The PDK used here is IHP SG13G2 with a modified .lib file: the timing, capacitance and power values were changed, while the .lef, .gds and wire RC files are unchanged. All results below are for the modified .lib, and differ from what the original PDK gives.

### src/rtl/sequenciador_pilha.sv
// Stack sequencer: arbitrates UC/ULA access to the 16-bit data stack and sequences
// push, pop and two-operand ALU operations with overflow/underflow/timeout checks.
module sequenciador_pilha #(
    parameter int unsigned PROF    = 16,
    parameter int unsigned TIMEOUT = 64
) (
    input  logic        clk,
    input  logic        rst,
    input  logic        uc_push_req,
    input  logic        uc_pop_req,
    input  logic        uc_op_req,
    output logic        uc_ack,
    output logic        uc_erro,
    output logic [15:0] uc_dado,
    output logic        pilha_push,
    output logic        pilha_pop,
    output logic        controle_pilha,
    input  logic [15:0] pilha_dout,
    input  logic [15:0] pilha_tos,
    output logic [15:0] ula_a,
    output logic [15:0] ula_b,
    output logic        ula_start,
    input  logic        ula_done,
    output logic        ocupado,
    output logic        erro_under,
    output logic        erro_over,
    output logic        erro_ula
);

    localparam logic [3:0] OCIOSO     = 4'd0;
    localparam logic [3:0] PUSH_UC    = 4'd1;
    localparam logic [3:0] POP_UC     = 4'd2;
    localparam logic [3:0] CAP_UC     = 4'd3;
    localparam logic [3:0] POP_B      = 4'd4;
    localparam logic [3:0] CAP_B      = 4'd5;
    localparam logic [3:0] POP_A      = 4'd6;
    localparam logic [3:0] CAP_A      = 4'd7;
    localparam logic [3:0] EXEC       = 4'd8;
    localparam logic [3:0] ESPERA_ULA = 4'd9;
    localparam logic [3:0] PUSH_R     = 4'd10;

    localparam logic [7:0]  CNT_ULTIMO = 8'(TIMEOUT - 1);
    localparam logic [15:0] TOS_CHEIO  = 16'(PROF);

    logic [3:0] state_q, state_d;
    logic [7:0] cnt_q, cnt_d;
    logic       erro_q, erro_d;
    logic       set_under, set_over, set_ula;

    always_comb begin
        state_d   = state_q;
        cnt_d     = cnt_q;
        erro_d    = 1'b0;
        set_under = 1'b0;
        set_over  = 1'b0;
        set_ula   = 1'b0;
        case (state_q)
            OCIOSO: begin
                // Rejects stay in OCIOSO; the ack/erro pulse comes from erro_q next cycle.
                if (uc_op_req) begin
                    if (pilha_tos < 16'd2) begin
                        erro_d    = 1'b1;
                        set_under = 1'b1;
                    end else begin
                        state_d = POP_B;
                    end
                end else if (uc_pop_req) begin
                    if (pilha_tos == 16'd0) begin
                        erro_d    = 1'b1;
                        set_under = 1'b1;
                    end else begin
                        state_d = POP_UC;
                    end
                end else if (uc_push_req) begin
                    if (pilha_tos >= TOS_CHEIO) begin
                        erro_d   = 1'b1;
                        set_over = 1'b1;
                    end else begin
                        state_d = PUSH_UC;
                    end
                end
            end
            PUSH_UC: state_d = OCIOSO;
            POP_UC:  state_d = CAP_UC;
            CAP_UC:  state_d = OCIOSO;
            POP_B:   state_d = CAP_B;
            CAP_B:   state_d = POP_A;
            POP_A:   state_d = CAP_A;
            CAP_A:   state_d = EXEC;
            EXEC: begin
                cnt_d   = 8'd0;
                state_d = ESPERA_ULA;
            end
            ESPERA_ULA: begin
                if (ula_done) begin
                    state_d = PUSH_R;
                end else if (cnt_q == CNT_ULTIMO) begin
                    // Operands already popped are dropped; nothing is pushed back.
                    state_d = OCIOSO;
                    erro_d  = 1'b1;
                    set_ula = 1'b1;
                end else begin
                    cnt_d = cnt_q + 8'd1;
                end
            end
            PUSH_R:  state_d = OCIOSO;
            default: state_d = OCIOSO;
        endcase
    end

    always_ff @(posedge clk) begin
        if (rst) begin
            state_q    <= OCIOSO;
            cnt_q      <= 8'd0;
            erro_q     <= 1'b0;
            erro_under <= 1'b0;
            erro_over  <= 1'b0;
            erro_ula   <= 1'b0;
            uc_dado    <= 16'd0;
            ula_a      <= 16'd0;
            ula_b      <= 16'd0;
        end else begin
            state_q <= state_d;
            cnt_q   <= cnt_d;
            erro_q  <= erro_d;
            if (set_under) erro_under <= 1'b1;
            if (set_over)  erro_over  <= 1'b1;
            if (set_ula)   erro_ula   <= 1'b1;
            if (state_q == CAP_UC) uc_dado <= pilha_dout;
            if (state_q == CAP_B)  ula_b   <= pilha_dout;
            if (state_q == CAP_A)  ula_a   <= pilha_dout;
        end
    end

    always_comb begin
        pilha_push     = (state_q == PUSH_UC) || (state_q == PUSH_R);
        pilha_pop      = (state_q == POP_UC) || (state_q == POP_B) || (state_q == POP_A);
        controle_pilha = (state_q == PUSH_R);
        ula_start      = (state_q == EXEC);
        ocupado        = (state_q != OCIOSO);
        uc_ack         = (state_q == PUSH_UC) || (state_q == CAP_UC) || (state_q == PUSH_R)
                         || erro_q;
        uc_erro        = erro_q;
    end

endmodule

### config.mk
export PLATFORM = ihp-sg13g2
export DESIGN_NAME = sequenciador_pilha
export DESIGN_NICKNAME = d
export VERILOG_FILES = /design/src/rtl/sequenciador_pilha.sv
export SDC_FILE = /design/constraint.sdc
export NUM_CORES = 1
export LEC_CHECK = 0
export BUFFER_PORTS_ARGS = -buffer_cell sg13g2_buf_1
export CAP_MARGIN = 10
export CORE_ASPECT_RATIO = 2
export CORE_MARGIN = 20
export CORE_UTILIZATION = 56
export DETAILED_ROUTE_END_ITERATION = 8
export HOLD_SLACK_MARGIN = 0.03
export LIB_FILES = /design/modified/sg13g2_stdcell_typ_1p20V_25C.lib
export PLACE_DENSITY_LB_ADDON = 0.08
export SLEW_MARGIN = 20
export SYNTH_ARGS = -nofsm -noshare
export SYNTH_HDL_FRONTEND = slang
export SYNTH_SLANG_ARGS = --single-unit
export TNS_END_PERCENT = 20
### constraint.sdc
create_clock -name clk -period 1.35 [get_ports clk]
set_input_delay 0.135 -clock clk [delete_from_list [all_inputs] [get_ports clk]]
set_output_delay 0.135 -clock clk [all_outputs]
set_load 0.02 [all_outputs]
### ihp-sg13g2_excerpts/config.mk
# From ihp-sg13g2/config.mk (excerpt)
# A value set with ?= is a default, which the design's own settings replace.
export DONT_USE_CELLS += \
sg13g2_lgcp_1 \
sg13g2_sighold \
sg13g2_slgcp_1 \
sg13g2_dfrbp_2
export IO_PLACER_V ?= Metal2
export IO_PLACER_H ?= Metal3
export MIN_ROUTING_LAYER    ?= Metal2
export MAX_ROUTING_LAYER    ?= Metal5
### ihp-sg13g2_excerpts/tech.lef
# From ihp-sg13g2/lef/sg13g2_tech.lef (excerpt)
LAYER Metal2
  TYPE ROUTING ;
  DIRECTION VERTICAL ;
  PITCH 0.48 ;
  WIDTH 0.20 ;
END Metal2
LAYER Metal3
  TYPE ROUTING ;
  DIRECTION HORIZONTAL ;
  PITCH 0.42 ;
  WIDTH 0.20 ;
END Metal3
LAYER Metal4
  TYPE ROUTING ;
  DIRECTION VERTICAL ;
  PITCH 0.48 ;
  WIDTH 0.20 ;
END Metal4
LAYER Metal5
  TYPE ROUTING ;
  DIRECTION HORIZONTAL ;
  PITCH 0.42 ;
  WIDTH 0.20 ;
END Metal5
# From ihp-sg13g2/lef/sg13g2_stdcell.lef (excerpt)
SITE CoreSite
  CLASS CORE ;
  SIZE 0.48 BY 3.78 ;
END CoreSite
### ihp-sg13g2_excerpts/setRC.tcl
# From ihp-sg13g2/setRC.tcl (excerpt)
# kohm/um and pF/um, for estimates until the routed wires are extracted.
set_layer_rc -layer Metal2 -resistance 2.53519E-03 -capacitance 1.69121E-04
set_layer_rc -layer Metal3 -resistance 1.54329E-03 -capacitance 1.82832E-04
set_layer_rc -layer Metal4 -resistance 6.31424E-04 -capacitance 1.66454E-04
set_layer_rc -layer Metal5 -resistance 6.84051E-04 -capacitance 8.57431E-05
set_wire_rc -signal -resistance 2.07259E-03 -capacitance 1.73072E-04
set_wire_rc -clock -resistance 2.48603E-03 -capacitance 1.44812E-04
### ihp-sg13g2_excerpts/modified/cells.lib
/* Modified .lib (not the original IHP SG13G2 values) */
/* Excerpt of the modified library that the flow read. Cells: for some kinds of gate, the type with
   the most instances after synthesis of run 1. Some cells of the worst setup path after layout of
   run 1 are included. Delay tables are given for some arcs of that path, cut to the rows and
   columns near its slews and loads. Further tables are examples, with their first few index points
   only. Everything else is left out. */
/* /design/modified/sg13g2_stdcell_typ_1p20V_25C.lib (modified) */
library (sg13g2_stdcell_typ_1p20V_25C) {
  delay_model : table_lookup;
  capacitive_load_unit (1,pf);
  leakage_power_unit : "1pW";
  time_unit : "1ns";
  voltage_unit : "1V";
  nom_voltage : 1.2;
  power_lut_template (POWER_7x7ds1) {
    variable_1 : input_transition_time;
    variable_2 : total_output_net_capacitance;
  }
  lu_table_template (TIMING_DELAY_7x7ds1) {
    variable_1 : input_net_transition;
    variable_2 : total_output_net_capacitance;
  }
  power_lut_template (passive_POWER_7x1ds1) {
    variable_1 : input_transition_time;
  }
  cell (sg13g2_a21oi_1) {
    area : 9.072;
    cell_leakage_power : 130.504;
    pin (Y) {
      direction : "output";
      function : "!((A1*A2)+B1)";
      timing () {
        related_pin : "A1";
        timing_sense : negative_unate;
        timing_type : combinational;
        cell_rise (TIMING_DELAY_7x7ds1) {
          index_1 ("0.0186, 0.0966");
          index_2 ("0.001, 0.0234, 0.039");
          values ( \
            "0.027677, 0.105435, 0.158554", \
            "0.0428622, 0.124586, 0.177955" \
          );
        }
      }
      internal_power () {
        related_pin : "B1";
        rise_power (POWER_7x7ds1) {
          index_1 ("0.0186, 0.0966");
          index_2 ("0.001, 0.0234");
          values ( \
            "0.0035497, 0.00425793", \
            "0.00345561, 0.00386402" \
          );
        }
      }
    }
    pin (A1) {
      direction : "input";
      capacitance : 0.00271253;
      rise_capacitance : 0.00268733;
      fall_capacitance : 0.00273773;
    }
    pin (A2) {
      direction : "input";
      capacitance : 0.00274454;
      rise_capacitance : 0.00278624;
      fall_capacitance : 0.00270284;
    }
    pin (B1) {
      direction : "input";
      capacitance : 0.00259046;
      rise_capacitance : 0.00265392;
      fall_capacitance : 0.00252701;
    }
  }
  cell (sg13g2_and2_1) {
    area : 9.072;
    cell_leakage_power : 166.508;
    pin (X) {
      direction : "output";
      function : "(A*B)";
      timing () {
        related_pin : "A";
        timing_sense : positive_unate;
        timing_type : combinational;
        cell_rise (TIMING_DELAY_7x7ds1) {
          index_1 ("0.0186, 0.0966, 0.174");
          index_2 ("0.001, 0.0234, 0.039");
          values ( \
            "0.0450823, 0.0918558, 0.121574", \
            "0.0669713, 0.114407, 0.144073", \
            "0.0813355, 0.129333, 0.159153" \
          );
        }
      }
    }
    pin (A) {
      direction : "input";
      capacitance : 0.0031782;
      rise_capacitance : 0.00318046;
      fall_capacitance : 0.00317593;
    }
    pin (B) {
      direction : "input";
      capacitance : 0.00317015;
      rise_capacitance : 0.00323687;
      fall_capacitance : 0.00310343;
    }
  }
  cell (sg13g2_buf_1) {
    area : 7.2576;
    pin (X) {
      direction : "output";
      function : "A";
      timing () {
        related_pin : "A";
        timing_sense : positive_unate;
        timing_type : combinational;
        cell_rise (TIMING_DELAY_7x7ds1) {
          index_1 ("0.0186, 0.0966");
          index_2 ("0.001, 0.0234, 0.039");
          values ( \
            "0.0472159, 0.109549, 0.150946", \
            "0.0788256, 0.141767, 0.183231" \
          );
        }
      }
    }
    pin (A) {
      direction : "input";
      capacitance : 0.00239919;
      rise_capacitance : 0.00243029;
      fall_capacitance : 0.00236809;
    }
  }
  cell (sg13g2_buf_2) {
    area : 9.072;
    cell_leakage_power : 188.807;
    pin (X) {
      direction : "output";
      function : "A";
    }
    pin (A) {
      direction : "input";
      capacitance : 0.00277642;
      rise_capacitance : 0.00282278;
      fall_capacitance : 0.00273005;
    }
  }
  cell (sg13g2_dfrbpq_1) {
    area : 48.9888;
    cell_leakage_power : 536.042;
    pin (Q) {
      direction : "output";
      function : "IQ";
      timing () {
        related_pin : "CLK";
        timing_sense : non_unate;
        timing_type : rising_edge;
        cell_rise (TIMING_DELAY_7x7ds1) {
          index_1 ("0.0186, 0.0966");
          index_2 ("0.001, 0.0234");
          values ( \
            "0.131302, 0.186107", \
            "0.162862, 0.21815" \
          );
        }
      }
    }
    pin (CLK) {
      direction : "input";
      capacitance : 0.00252041;
      rise_capacitance : 0.00270211;
      fall_capacitance : 0.00230842;
      internal_power () {
        rise_power (passive_POWER_7x1ds1) {
          index_1 ("0.0186, 0.0966");
          values ( \
            "0.0111573, 0.0107671" \
          );
        }
      }
    }
    pin (D) {
      direction : "input";
      capacitance : 0.00129185;
      rise_capacitance : 0.00128267;
      fall_capacitance : 0.00130105;
    }
    pin (RESET_B) {
      direction : "input";
      capacitance : 0.00462886;
      rise_capacitance : 0.0046379;
      fall_capacitance : 0.00462133;
    }
    ff (IQ,IQN) {
      clear : "RESET_B'";
      clocked_on : "CLK";
      next_state : "D";
    }
  }
  cell (sg13g2_inv_1) {
    area : 5.4432;
    cell_leakage_power : 54.8128;
    pin (Y) {
      direction : "output";
      function : "!(A)";
      timing () {
        related_pin : "A";
        timing_sense : negative_unate;
        timing_type : combinational;
        cell_rise (TIMING_DELAY_7x7ds1) {
          index_1 ("0.0186, 0.0966, 0.174");
          index_2 ("0.001, 0.0234");
          values ( \
            "0.0199478, 0.08235", \
            "0.0386384, 0.123558", \
            "0.0479755, 0.156199" \
          );
        }
      }
    }
    pin (A) {
      direction : "input";
      capacitance : 0.00318287;
      rise_capacitance : 0.00324031;
      fall_capacitance : 0.00312544;
    }
  }
  cell (sg13g2_nand2_1) {
    area : 7.2576;
    cell_leakage_power : 104.807;
    pin (Y) {
      direction : "output";
      function : "!(A*B)";
      timing () {
        related_pin : "B";
        timing_sense : negative_unate;
        timing_type : combinational;
        cell_fall (TIMING_DELAY_7x7ds1) {
          index_1 ("0.0186, 0.0966");
          index_2 ("0.001, 0.0234");
          values ( \
            "0.0178811, 0.0653693", \
            "0.0304441, 0.0841806" \
          );
        }
      }
      internal_power () {
        related_pin : "B";
        rise_power (POWER_7x7ds1) {
          index_1 ("0.0186, 0.0966");
          index_2 ("0.001, 0.0234");
          values ( \
            "0.00287722, 0.00309485", \
            "0.00265221, 0.00289405" \
          );
        }
      }
    }
    pin (A) {
      direction : "input";
      capacitance : 0.00268391;
      rise_capacitance : 0.00272271;
      fall_capacitance : 0.00264512;
    }
    pin (B) {
      direction : "input";
      capacitance : 0.00276965;
      rise_capacitance : 0.00287931;
      fall_capacitance : 0.00265999;
    }
  }
  cell (sg13g2_nor2b_1) {
    area : 9.072;
    pin (Y) {
      direction : "output";
      function : "!(A+!B_N)";
      timing () {
        related_pin : "B_N";
        timing_sense : positive_unate;
        timing_type : combinational;
        cell_rise (TIMING_DELAY_7x7ds1) {
          index_1 ("0.0966, 0.174, 0.3294");
          index_2 ("0.001, 0.0234");
          values ( \
            "0.0695831, 0.15641", \
            "0.0838127, 0.170759", \
            "0.104056, 0.191527" \
          );
        }
      }
    }
    pin (A) {
      direction : "input";
      capacitance : 0.00283578;
      rise_capacitance : 0.00290746;
      fall_capacitance : 0.00276409;
    }
    pin (B_N) {
      direction : "input";
      capacitance : 0.00219795;
      rise_capacitance : 0.00222725;
      fall_capacitance : 0.00216867;
    }
  }
  cell (sg13g2_nor3_1) {
    area : 9.072;
    cell_leakage_power : 92.2316;
    pin (Y) {
      direction : "output";
      function : "!(A+B+C)";
    }
    pin (A) {
      direction : "input";
      capacitance : 0.00292065;
      rise_capacitance : 0.00288103;
      fall_capacitance : 0.00296027;
    }
    pin (B) {
      direction : "input";
      capacitance : 0.00293159;
      rise_capacitance : 0.00292227;
      fall_capacitance : 0.00294092;
    }
    pin (C) {
      direction : "input";
      capacitance : 0.0028118;
      rise_capacitance : 0.00288689;
      fall_capacitance : 0.0027367;
    }
  }
  cell (sg13g2_o21ai_1) {
    area : 9.072;
    cell_leakage_power : 153.234;
    pin (Y) {
      direction : "output";
      function : "!((A1+A2)*B1)";
      timing () {
        related_pin : "A1";
        timing_sense : negative_unate;
        timing_type : combinational;
        cell_rise (TIMING_DELAY_7x7ds1) {
          index_1 ("0.0186, 0.0966");
          index_2 ("0.001, 0.0234");
          values ( \
            "0.0447838, 0.14983", \
            "0.0638834, 0.171541" \
          );
        }
      }
    }
    pin (A1) {
      direction : "input";
      capacitance : 0.00377614;
      rise_capacitance : 0.00387988;
      fall_capacitance : 0.00367239;
    }
    pin (A2) {
      direction : "input";
      capacitance : 0.00374147;
      rise_capacitance : 0.00395084;
      fall_capacitance : 0.0035321;
    }
    pin (B1) {
      direction : "input";
      capacitance : 0.00359479;
      rise_capacitance : 0.00369557;
      fall_capacitance : 0.003494;
    }
  }
  cell (sg13g2_or3_1) {
    area : 12.7008;
    cell_leakage_power : 137.773;
    pin (X) {
      direction : "output";
      function : "(A+B+C)";
      timing () {
        related_pin : "B";
        timing_sense : positive_unate;
        timing_type : combinational;
        cell_rise (TIMING_DELAY_7x7ds1) {
          index_1 ("0.0186, 0.0966, 0.174");
          index_2 ("0.001, 0.0234, 0.039");
          values ( \
            "0.0470746, 0.0977763, 0.130845", \
            "0.0766422, 0.127818, 0.160908", \
            "0.0961598, 0.148308, 0.181366" \
          );
        }
      }
    }
    pin (A) {
      direction : "input";
      capacitance : 0.00223104;
      rise_capacitance : 0.00224014;
      fall_capacitance : 0.00222195;
    }
    pin (B) {
      direction : "input";
      capacitance : 0.00217376;
      rise_capacitance : 0.00220537;
      fall_capacitance : 0.00214216;
    }
    pin (C) {
      direction : "input";
      capacitance : 0.00206665;
      rise_capacitance : 0.00214948;
      fall_capacitance : 0.00198383;
    }
  }
  cell (sg13g2_tiehi) {
    area : 7.2576;
    cell_leakage_power : 56.9048;
    pin (L_HI) {
      direction : "output";
      function : "1";
    }
  }
}
Results with the modified .lib:
[Yosys cells after proc, flatten, opt, wreduce, memory -nomap -nowiden]
Cells that the tools add are included.
Operators by class
  add/sub/neg operators: 1
  reduce and logical (&&, ||, !) cells: 12
  magnitude comparators: 2
  equal/unequal tests: 18
  multiplexer cells: 28
Operator list (count)
  $mux W4: 8
  $pmux W4 S8: 1
  $eq A4 B3 Y1 const B: 4
  $ge A16 B5 Y1 const B: 1
  $logic_not A16 Y1: 1
  $lt A16 B2 Y1 const B: 1
  $mux W8: 2
  $pmux W8 S2: 1
  $mux W1: 15
  $eq A4 B4 Y1 const B: 3
  $ne A4 B4 Y1 const B: 3
  $add A8 B1 Y8 const B: 1
  $eq A4 B2 Y1 const B: 2
  $eq A8 B6 Y1 const B: 1
  $logic_or A1 B1 Y1: 6
  $ne A3 B3 Y1 const B: 2
  $reduce_and A5 Y1: 1
  $eq A4 B1 Y1 const B: 1
  $logic_not A4 Y1: 1
  $ne A2 B2 Y1 const B: 2
  $reduce_bool A4 Y1: 1
  $reduce_and A3 Y1: 1
  $pmux W1 S2: 1
  $reduce_bool A2 Y1: 1
Word-level totals
  bits of input ports: 38
  output and inout bits: 58
  bits in registers: 64
  word-level logic and storage cells: 70

[Longest topological paths before layout]
Gate-level depths: netlist of run 1.
  word-level depth: 6
  gate-level depth with buffers: 7
  mapped depth without buffers: 5

[Least setup slack after synthesis of run 1]
OpenSTA, ideal clock, no wires.
  path type: reg2reg
  start point: reg state_q[0]
  end point: reg erro_q (netlist: uc_erro)
  data required time: 1.244 ns
  library setup time: 0.106 ns
  setup slack: 0.541 ns
  clock period less this slack: 0.809 ns
  path buffers: 1
  cell stages (with the launch flop): 6
  data arrival time: 0.703 ns
  cell sequence: dfrbpq_1 > buf_8 > or4_2 > or3_1 > and2_1 > a221oi_1
Between the ends
  word-level cells in the longest chain between the ends: 2
  elaborated cells on any way between the ends: 3
  classes of those cells: 1 x eq/ne; 1 x mux; 1 x reduce/logical
RTL lines
  start, declared: RTL line 45  | logic [3:0] state_q, state_d;
  start signal, assigned: RTL line 123  | state_q <= state_d;
  $eq A4 B4 Y1 / $logic_not A4 Y1 (equally long branches): RTL line 57  | case (state_q)
  $pmux W1 S2 (*): RTL line 57
  end signal, assigned: RTL line 125  | erro_q <= erro_d;
  end, declared: RTL line 47  | logic erro_q, erro_d;
Every way passes the cells marked *; elsewhere a longest branch is shown, timed or not.
A chain may end at the register's enable or synchronous reset.

[Worst setup path in the final report of run 1]
  start point: reg state_q[0]
  end point: out uc_ack
Between the ends
  word-level cells in the longest chain between the ends: 4
  elaborated cells on any way between the ends: 6
  classes of those cells: 3 x eq/ne; 3 x reduce/logical
RTL lines
  $eq A4 B1 Y1 / $eq A4 B2 Y1 (equally long branches): RTL line 141  | uc_ack = (state_q == PUSH_UC) || (state_q == CAP_UC) || (state_q == PUSH_R)
  $logic_or A1 B1 Y1: RTL line 141
  $logic_or A1 B1 Y1 (*): RTL line 141
  $logic_or A1 B1 Y1 (*): RTL line 142  | || erro_q;
  end, declared: RTL line 12  | output logic uc_ack,
Marks and branches as above.

[Use of the excerpt's cells after synthesis of run 1]
Cells by type
  nand2_1: count 102, area of all instances 740.3 um^2
  dfrbpq_1: count 64, area of all instances 3135.3 um^2
  a21oi_1: count 61, area of all instances 553.4 um^2
  inv_1: count 12, area of all instances 65.3 um^2
  o21ai_1: count 11, area of all instances 99.8 um^2
  nor3_1: count 9, area of all instances 81.6 um^2
  buf_2: count 8, area of all instances 72.6 um^2
  buf_1: count 8, area of all instances 58.1 um^2
  and2_1: count 3, area of all instances 27.2 um^2
  nor2b_1: count 3, area of all instances 27.2 um^2
  or3_1: count 2, area of all instances 25.4 um^2
  tiehi: count 1, area of all instances 7.3 um^2
  types not in the excerpt (15): count 50, area of all instances 589.6 um^2
  all cells: count 334, area of all instances 5483.0 um^2

[Cell delays on the worst setup path of the routed design of run 1]
Extracted parasitics: loads include the wires, and delays are computed at the effective capacitance, not at the whole load.
Launch
  path type: reg2out
  launch clock arrival: 0.3207 ns
Arcs
  dfrbpq_1: arc CLK->Q, transitions rise->rise, wire delay to the input 0.0000 ns, input transition 0.0297 ns, fanout 6, load capacitance 0.0230 pF, arc delay 0.1895 ns
  buf_1: arc A->X, transitions rise->rise, wire delay to the input 0.0002 ns, input transition 0.0839 ns, fanout 7, load capacitance 0.0276 pF, arc delay 0.1477 ns
  nor2b_1: arc B_N->Y, transitions rise->rise, wire delay to the input 0.0001 ns, input transition 0.1128 ns, fanout 3, load capacitance 0.0126 pF, arc delay 0.1173 ns
  nand2_1: arc B->Y, transitions rise->fall, wire delay to the input 0.0001 ns, input transition 0.0815 ns, fanout 1, load capacitance 0.0033 pF, arc delay 0.0334 ns
  a21oi_1: arc A1->Y, transitions fall->rise, wire delay to the input 0.0000 ns, input transition 0.0220 ns, fanout 2, load capacitance 0.0131 pF, arc delay 0.0703 ns
  or3_1: arc B->X, transitions rise->rise, wire delay to the input 0.0003 ns, input transition 0.0794 ns, fanout 1, load capacitance 0.0033 pF, arc delay 0.0754 ns
  buf_1: arc A->X, transitions rise->rise, wire delay to the input 0.0000 ns, input transition 0.0230 ns, fanout 1, load capacitance 0.0222 pF, arc delay 0.1078 ns
At the end point
  data arrival time: 1.0631 ns
  data required time: 1.2150 ns
  setup slack: 0.1519 ns

Results with the modified .lib:
==> out/results.tsv, run 1 <==
stage	metric	value	unit
min_path	whs_path_depth	6	
finish	seq_area	3140	sq um
floorplanning	fp.coreArea	9470	sq um
routing	vias	2850	
global_routing	grt_first_pass_wirelength	19000	microns
clock_network	cts_buffers	17	
setup_path	crit_type	register to output pin	
routing	wl_metal4	467	microns
logic_synthesis	synthSimpleGateAreaFrac	0.244	
floorplanning	rows	36	
routing	wl_metal3	4500	microns
logic_synthesis	synth_area	5480	sq um
clock_network	clk_pin_slew_worst_paths	0.03	ns
min_path	holdCritPathClass	input port to register	
sta	max_slew_margin	0.908	
global_routing	grt_usage	0.0910	
power_and_ir_drop	power_leakage	0.177	uW
logic_synthesis	synthXorXnorAreaFrac	0	
setup_path	critPathLaunchType	register	
setup_path	required	1.22	ns
sta	finalCritPeriodShare	0.887	
floorplanning	fp.dieW	110	microns
finish	multi_input_area	2070	sq um
logic_synthesis	synth_comb_area_leader	simple AND/OR/NAND/NOR gates	
clock_network	cts_tree	built	
sta	finalCriticalPeriod	1.20	ns
placed_design	placed_area	6600	sq um
placed_design	dp_hpwl	9640	microns
routing	wl_metal2	7210	microns
finish	nets	578	
sta	slew_violations	0	
sta	fmax	0.835	GHz
setup_path	arrival	1.06	ns
finish	diodes	0	
placed_design	io_buffers	95	
clock_network	cts_setup_buffers	0	
floorplanning	io_pins	96	
power_and_ir_drop	p_total	5160	uW
logic_synthesis	syn_inst	334	
sta	finClkSkew	0.00224	ns
setup_path	critPathCaptureType	output pin	
routing	routed_wirelength	12200	microns
clock_network	cts_root_buf	buf_4	
clock_network	clockBufferDepth	2	
placed_design	place.gp.congestion	0.562	
routing	top_layer_used	Metal4	
floorplanning	taps	0	
clock_network	clk_latency	0.32	ns
clock_network	cts_sinks	64	
placed_design	dp.cells	497	
setup_path	ff2ff_path_depth	6	
sta	rsz0062_at_grt	false	
power_and_ir_drop	pwr_density_cell	698	nW/um^2
logic_synthesis	synth_area_per_cell	16.4	sq um
routing	drtAntennaViolNets	0	
routing	viasPerCell	5.30	
finish	final_cells	538	
power_and_ir_drop	vdd_drop_max	9.62	mV
global_routing	first_global_vias	2804	
status	status	complete, but fails checks	
logic_synthesis	ys_seq_area_frac	0.572	
sta	drv_fanout	1	
global_routing	overflow	0	
logic_synthesis	synth_cell_types	27	
sta	fin_tns_setup	0	ns
routing	drc	0	
setup_path	crit_fanout	7	
floorplanning	die_h	180	microns
global_routing	antenna_found_initial	0	
finish	nFillCells	407	
finish	synthToLayoutAreaGrowth	34.7	%
finish	final_area	7390	sq um
floorplanning	dieArea	19800	sq um
logic_synthesis	ys_warn_count	1	
finish	drive_above_1_share	0.0428	
global_routing	grt_max_degree	17	
routing	first_pass_iters	4	
sta	setup-violations-final	0	
sta	tightest_slew	0.231	ns
sta	finalHoldViolCount	0	
logic_synthesis	synth_compound_gate_area_share	0.133	
status	violations	fanout limit	
routing	drt_iter0_drc	151	
logic_synthesis	synthMuxAreaShare	0	
logic_synthesis	ys_ff_latch	64	
flow_run	max_cap_violations	0	
clock_network	htreeDepth	4	
floorplanning	start_util	0.579	
routing	wl_per_cell	22.6	microns
==> final cells by class <==
type,count,share of cell area
Multi-Input combinational cell,237,0.280
Clock buffer,17,0.0530
Sequential cell,64,0.424
Inverter,12,0.00884
Tie cell,64,0.0629
Timing Repair Buffer,144,0.171
==> cell usage after synthesis, drive strengths merged <==
cell | instances | area share
dfrbpq | 64 | 0.57
or3 | 2 | 0.0046
inv | 12 | 0.012
nor4 | 4 | 0.0079
nand4 | 4 | 0.0079
tiehi | 1 | 0.0013
nor2b | 3 | 0.0050
a21o | 2 | 0.0046
nand2b | 4 | 0.0066
nand3b | 5 | 0.012
nand2 | 102 | 0.14
buf | 20 | 0.038
a221oi | 2 | 0.0053
and3 | 1 | 0.0023
a21oi | 61 | 0.10
nor3 | 14 | 0.030
and2 | 3 | 0.0050
nand3 | 5 | 0.0083
and4 | 2 | 0.0053
o21ai | 11 | 0.018
or4 | 1 | 0.0030
nor2 | 9 | 0.012
a22oi | 2 | 0.0040
==> final timing paths <==
path | from | to | slack, ns
worst max register to register | state_q[0] | erro_over | 0.17
worst max-delay path | state_q[0] | uc_ack | 0.15
worst min-delay path | pilha_tos[9] | state_q[0] | 0.04
worst min register to register | ula_a[15] | ula_a[15] | 0.21
==> per-layer routing <==
metal	global-route usage	up-vias
Metal1	-	1524
Metal2	0.276	1240
Metal3	0.113	86
Metal4	0.000503	0
Metal5	0	-
==> metrics by stage <==
stage	hold WS [ns]	utilization	worst slack (ns)
floorplan	0.198	-	0.541
global placement	0.206	0.697	0.476
detailed placement	0.210	0.697	0.460
CTS	0.0336	0.780	0.135
global route	0.0490	0.780	0.0423
finish	0.0431	0.780	0.152
==> cell families (layout without fill, tap and decap cells) <==
group,Yosys count,in the layout
other,1,64
AO/OA/AOI/OAI,78,78
flip-flops,64,64
AND/OR/NAND/NOR,159,159
buffers and inverters,32,173
==> flip-flops by register name, summed over array words and instances, names as in the netlist <==
name and flops:
erro_over 1, erro_ula 1, cnt_q 8, ula_a 16, uc_dado 16, state_q 4
erro_under 1, ula_b 16, uc_erro 1
==> timing repair <==
action,in CTS,in global routing
resized for setup,0,0
hold buffers,24,0
endpoints found under the hold margin,56,0
==> layout by cell type, fill, tap and decap left out <==
cell type and n:
nand2b_1 4, nor2b_1 3, buf_1 120, a21oi_1 61, nor3_1 9, and4_1 2
a221oi_1 2, buf_4 1, or3_1 2, dlygate4sd3_1 24, o21ai_1 11, and2_1 3
nor2_1 9, nand3_1 5, nor3_2 5, a22oi_1 2, nand4_1 4, dfrbpq_1 64
and3_1 1, nand2_1 102, nor4_1 4, nand3b_1 5, tiehi 64, buf_8 16
a21o_1 2, inv_1 12, or4_2 1
==> where the power goes <==
group          internal, uW  switching (uW)  total, uW
combinational           281             305        586
sequential             2710            38.1       2740
clock                  1340             491       1830
==> critical path, stage by stage, from the launching register on <==
cell	delay [ns]
dfrbpq_1	0.19
buf_1	0.15
nor2b_1	0.12
nand2_1	0.03
a21oi_1	0.07
or3_1	0.08
buf_1	0.11
Note: power is estimated with default switching activity, not from simulation.
==> run 2: changes to the inputs <==
--- a/config.mk
+++ b/config.mk
@@ -16,2 +16,3 @@
 export PLACE_DENSITY_LB_ADDON = 0.08
+export SKIP_CTS_REPAIR_TIMING = 1
 export SLEW_MARGIN = 20
==> constraint.sdc (replaced) <==
create_clock -name clk -period 1.35 [get_ports clk]
set_input_delay 0.0675 -clock clk [delete_from_list [all_inputs] [get_ports clk]]
set_output_delay 0.0675 -clock clk [all_outputs]
set_load 0.02 [all_outputs]
Results with the modified .lib:
==> out/results.tsv, run 2 (synthesis results as in run 1) <==
stage	metric	value	unit
floorplanning	dieArea	19800	sq um
placed_design	dp_hpwl	10300	microns
setup_path	critPathLaunchType	input port	
global_routing	overflow	0	
routing	routed_wirelength	13000	microns
setup_path	cp_slowest_cell	dlygate4sd3_1	
power_and_ir_drop	vdd_drop_max	10.4	mV
min_path	holdCritPathClass	input port to register	
floorplanning	die_h	180	microns
routing	drt_iter0_drc	178	
setup_path	ff2ff_path_depth	7	
clock_network	htreeDepth	4	
sta	slew_violations	0	
placed_design	place.gp.congestion	0.566	
sta	hold_ws	0.0428	ns
sta	drv_fanout	1	
finish	final_area	7500	sq um
clock_network	cts_root_buf	buf_4	
finish	nets	585	
setup_path	path_cells	dlygate4sd3_1 > buf_1 > nor3_1 > dlygate4sd3_1 > o21ai_1 > dlygate4sd3_1 > or3_1 > and2_1 > a221oi_1	
setup_path	max_stage_delay	0.37	ns
floorplanning	start_util	0.579	
floorplanning	io_pins	96	
placed_design	dpl_worst_slack	0.452	ns
clock_network	cts_tree	built	
routing	drc	0	
clock_network	cts_sinks	64	
finish	diodes	0	
placed_design	placed_area	6600	sq um
setup_path	crit_fanout	3	
power_and_ir_drop	power_leakage	0.175	uW
finish	nFillCells	389	
setup_path	worst-r2r-setup-slack	0.09	ns
global_routing	grt_busiest_layer	Metal2	
sta	finalHoldViolCount	0	
routing	drtAntennaViolNets	0	
floorplanning	rows	36	
setup_path	required	1.56	ns
sta	finalWorstSetupSlack	0.00512	ns
power_and_ir_drop	p_total	5210	uW
min_path	hold_end	cnt_q[0]	
setup_path	critPathCaptureType	register	
power_and_ir_drop	p_clk_frac	0.350	
global_routing	use_metal2	0.272	
setup_path	rr_endpoint	uc_erro	
min_path	whs_path_depth	4	
sta	finClkSkew	0.00402	ns
setup_path	cp_common_cell	dlygate4sd3_1	
finish	synthToLayoutAreaGrowth	36.8	%
setup_path	arrival	1.56	ns
floorplanning	taps	0	
setup_path	crit_type	input port to register	
setup_path	r2r-start	state_q[0]	
status	status	complete, but fails checks	
setup_path	path_delay_family	buffers and inverters	
sta	finalCriticalPeriod	1.34	ns
power_and_ir_drop	combPwrFrac	0.123	
power_and_ir_drop	p_switching	849	uW
sta	max_slew_margin	0.911	
power_and_ir_drop	pwr_density_cell	694	nW/um^2
global_routing	first_global_vias	2779	
floorplanning	fp.coreArea	9470	sq um
routing	vias	2987	
finish	reg_top3	uc_dado: 16 flops, ula_a: 16 flops, ula_b: 16 flops	
status	violations	fanout limit	
routing	wl_per_cell	23.8	microns
routing	first_pass_iters	4	
clock_network	clk_latency	0.32	ns
clock_network	clockBufferDepth	2	
clock_network	cts_buffers	17	
placed_design	io_buffers	95	
setup_path	path_buf_inv	4	
sta	finalCritPeriodShare	0.996	
power_and_ir_drop	p_seq_frac	0.526	
finish	multi_input_area	2070	sq um
global_routing	grt_usage	0.0896	
global_routing	grt_max_degree	17	
min_path	min-delay-start	rst	
global_routing	grt_use_metal4	0.00327	
global_routing	antenna_found_initial	0	
routing	viasPerCell	5.48	
sta	setup-violations-final	0	
sta	fmax	0.744	GHz
global_routing	use_metal3	0.109	
finish	layout_common_cells	120 x buf_1, 102 x nand2_1, 64 x dfrbpq_1, 64 x tiehi, 61 x a21oi_1	
finish	seq_area	3140	sq um
clock_network	clk_pin_slew_worst_paths	0.03	ns
flow_run	max_cap_violations	0	
floorplanning	fp.dieW	110	microns
power_and_ir_drop	swShare	0.163	
sta	tightest_slew	0.224	ns
global_routing	grt_first_pass_wirelength	18700	microns
power_and_ir_drop	p_int	4360	uW
finish	final_common_cell	buf_1	
finish	drive_above_1_share	0.0422	
[run 2: worst max path at each step]
stage,startpoint,depth (start not counted),slack (ns),to
floorplan,state_q[0],5,0.54,uc_erro
global placement,state_q[3],6,0.48,uc_dado[13]
detailed placement,state_q[3],6,0.45,uc_dado[7]
CTS,state_q[3],6,0.20,uc_ack
global route,pilha_tos[2],9,-0.02,uc_erro
finish,pilha_tos[2],9,0.005,uc_erro
[run 2: power groups by stage]
| stage | clock network [uW] | registers, uW | logic [uW] |
|---|---|---|---|
| 3_5_place_dp | 0 | 2770 | 530 |
| 6_report | 1820 | 2740 | 642 |
| 3_3_place_gp | 0 | 2760 | 520 |
| 4_1_cts | 1840 | 2740 | 532 |
| 5_1_grt | 1920 | 2750 | 695 |
| 2_1_floorplan | 0 | 2790 | 367 |
[run 2: per-layer routing]
metal   vias to the layer above  wire [microns]  share of wire
Metal1                     1541               -              -
Metal2                     1367            7850           0.61
Metal5                        -               0              0
Metal4                        0             569          0.044
Metal3                       79            4550           0.35
[run 2: tightest hold or removal path: stages]
cell      delay, ns
buf_1          0.12
a221oi_1       0.08
nand2_1        0.03
o21ai_1        0.03
[run 2: layout make-up]
class,instances,share of cell area
repair buffers,151,0.184
clock buffers,17,0.0522
flip-flops and latches,64,0.418
multi-input cells,237,0.276
inverters,12,0.00871
tie cells,64,0.0619
[run 2: through the flow]
stage / util / setup TNS (ns) / instances
6_report: 0.792 / 0 / 545
5_1_grt: 0.792 / -0.0194 / 545
4_1_cts: 0.739 / 0 / 514
3_5_place_dp: 0.697 / 0 / 497
3_3_place_gp: 0.697 / 0 / 497
2_1_floorplan: - / 0 / 397
==> run 3: changes to the inputs <==
Settings changed: CELL_PAD_IN_SITES_DETAIL_PLACEMENT set to 1, CELL_PAD_IN_SITES_GLOBAL_PLACEMENT set to 1, CORE_UTILIZATION 56 to 44, SETUP_SLACK_MARGIN set to 0.3.
Results with the modified .lib:
==> out/results.tsv, run 3 (synthesis results as in run 1) <==
stage	metric	value	unit
floorplanning	taps	0	
finish	diodes	0	
status	status	complete, but fails checks	
routing	drc	0	
flow_run	max_cap_violations	0	
floorplanning	fp.coreArea	12200	sq um
routing	drt_iter0_drc	126	
setup_path	arrival	0.95	ns
clock_network	htreeDepth	4	
clock_network	cts_buffers	17	
finish	final_common_cell	buf_1	
setup_path	critPathCaptureType	output pin	
sta	finClkSkew	0.00611	ns
clock_network	clk_latency	0.28	ns
sta	setup-violations-final	0	
finish	reg_top3	uc_dado: 16 flops, ula_a: 16 flops, ula_b: 16 flops	
sta	finalCritPeriodShare	0.756	
finish	layout_common_cells	119 x buf_1, 102 x nand2_1, 64 x dfrbpq_1, 64 x tiehi, 61 x a21oi_1	
min_path	holdCritPathClass	input port to register	
placed_design	io_buffers	95	
setup_path	path_buf_inv	3	
power_and_ir_drop	power_leakage	0.272	uW
clock_network	cts_tree	built	
clock_network	cts_sinks	64	
clock_network	cts_root_buf	buf_8	
floorplanning	io_pins	96	
setup_path	required	1.28	ns
setup_path	path_cells	buf_2 > inv_2 > nand2_1 > a21oi_1 > or3_1 > buf_2	
power_and_ir_drop	p_total	6720	uW
routing	vias	2945	
setup_path	crit_type	register to output pin	
power_and_ir_drop	p_int	5670	uW
routing	viasPerCell	5.47	
sta	slew_violations	0	
sta	fmax	0.979	GHz
floorplanning	die_h	198	microns
finish	nets	578	
placed_design	place.gp.congestion	0.570	
power_and_ir_drop	p_switching	1050	uW
setup_path	crit_fanout	7	
sta	finalHoldViolCount	0	
setup_path	cp_slowest_cell	dfrbpq_1	
global_routing	grt_max_degree	17	
sta	drv_fanout	1	
setup_path	max_stage_delay	0.19	ns
routing	wl_per_cell	26.7	microns
finish	final_util	0.635	
sta	fin_tns_setup	0	ns
sta	rsz0062_at_grt	false	
routing	first_pass_iters	4	
floorplanning	start_util	0.449	
sta	max_slew_margin	0.906	
global_routing	grt_first_pass_wirelength	20200	microns
clock_network	clk_pin_slew_worst_paths	0.03	ns
finish	drive_above_1_share	0.0539	
sta	tightest_slew	0.237	ns
floorplanning	dieArea	23500	sq um
global_routing	overflow	0	
global_routing	grt_usage	0.0806	
power_and_ir_drop	p_clk_frac	0.495	
clock_network	clockBufferDepth	2	
global_routing	first_global_vias	2823	
power_and_ir_drop	swShare	0.156	
finish	synthToLayoutAreaGrowth	41.3	%
global_routing	antenna_found_initial	0	
power_and_ir_drop	combPwrFrac	0.096	
power_and_ir_drop	p_seq_frac	0.409	
setup_path	critPathLaunchType	register	
placed_design	dp_hpwl	11100	microns
routing	routed_wirelength	14400	microns
setup_path	path_delay_family	buffers and inverters	
routing	drtAntennaViolNets	0	
power_and_ir_drop	vdd_drop_max	11.3	mV
power_and_ir_drop	pwr_density_cell	867	nW/um^2
floorplanning	rows	41	
floorplanning	fp.dieW	119	microns
setup_path	cp_common_cell	buf_2	
sta	finalCriticalPeriod	1.02	ns
status	violations	fanout limit	
## run 3: cell type report
type | count | area [sq um]
clock buffer | 17 | 749
fill | 826 | 4450
inverter | 12 | 67.1
multi-input combinational | 237 | 2070
sequential | 64 | 3140
tie | 64 | 464
timing repair buffer | 144 | 1260
## run 3: worst paths after layout
| check | slack [ns] | startpoint | cells after the start | endpoint |
|---|---|---|---|---|
| setup / recovery | 0.33 | state_q[3] | 6 | uc_ack |
| hold / removal | 0.01 | pilha_tos[9] | 6 | state_q[0] |
| setup reg to reg | 0.39 | state_q[1] | 7 | uc_dado[5] |
| hold reg to reg | 0.21 | ula_b[14] | 2 | ula_b[14] |
## run 3: layer usage
metal / routed length [microns] / share of wire / vias to the layer above / track usage
Metal5: 0 / 0 / - / 0
Metal4: 347 / 0.024 / 0 / 0.00183
Metal3: 5340 / 0.37 / 55 / 0.104
Metal2: 8660 / 0.60 / 1365 / 0.233
Metal1: - / - / 1525 / -
## run 3: per-stage QoR
stage	instances	area [sq um]	hold WS (ns)	setup WS [ns]
after floorplan	397	5940	0.131	0.541
after global placement	498	6610	0.207	0.396
after detailed placement	498	6610	0.210	0.371
after CTS	515	7360	-0.0935	0.227
after global routing	538	7750	0.0346	0.300
final	538	7750	0.0145	0.329
## run 3: worst register-to-register path, stage delays in order, from the launching register on
cell      delay [ns]
dfrbpq_1        0.17
buf_2           0.12
nand2_1         0.07
nor3_2          0.10
buf_1           0.12
buf_1           0.19
nand2_1         0.06
a21oi_1         0.04
## run 3: power by group through the flow
stage | logic, uW | registers (uW) | clock network [uW]
floorplan | 367 | 2790 | 0
global placement | 533 | 2760 | 0
detailed placement | 552 | 2760 | 0
CTS | 557 | 2740 | 3350
global route | 699 | 2750 | 3450
finish | 643 | 2750 | 3330
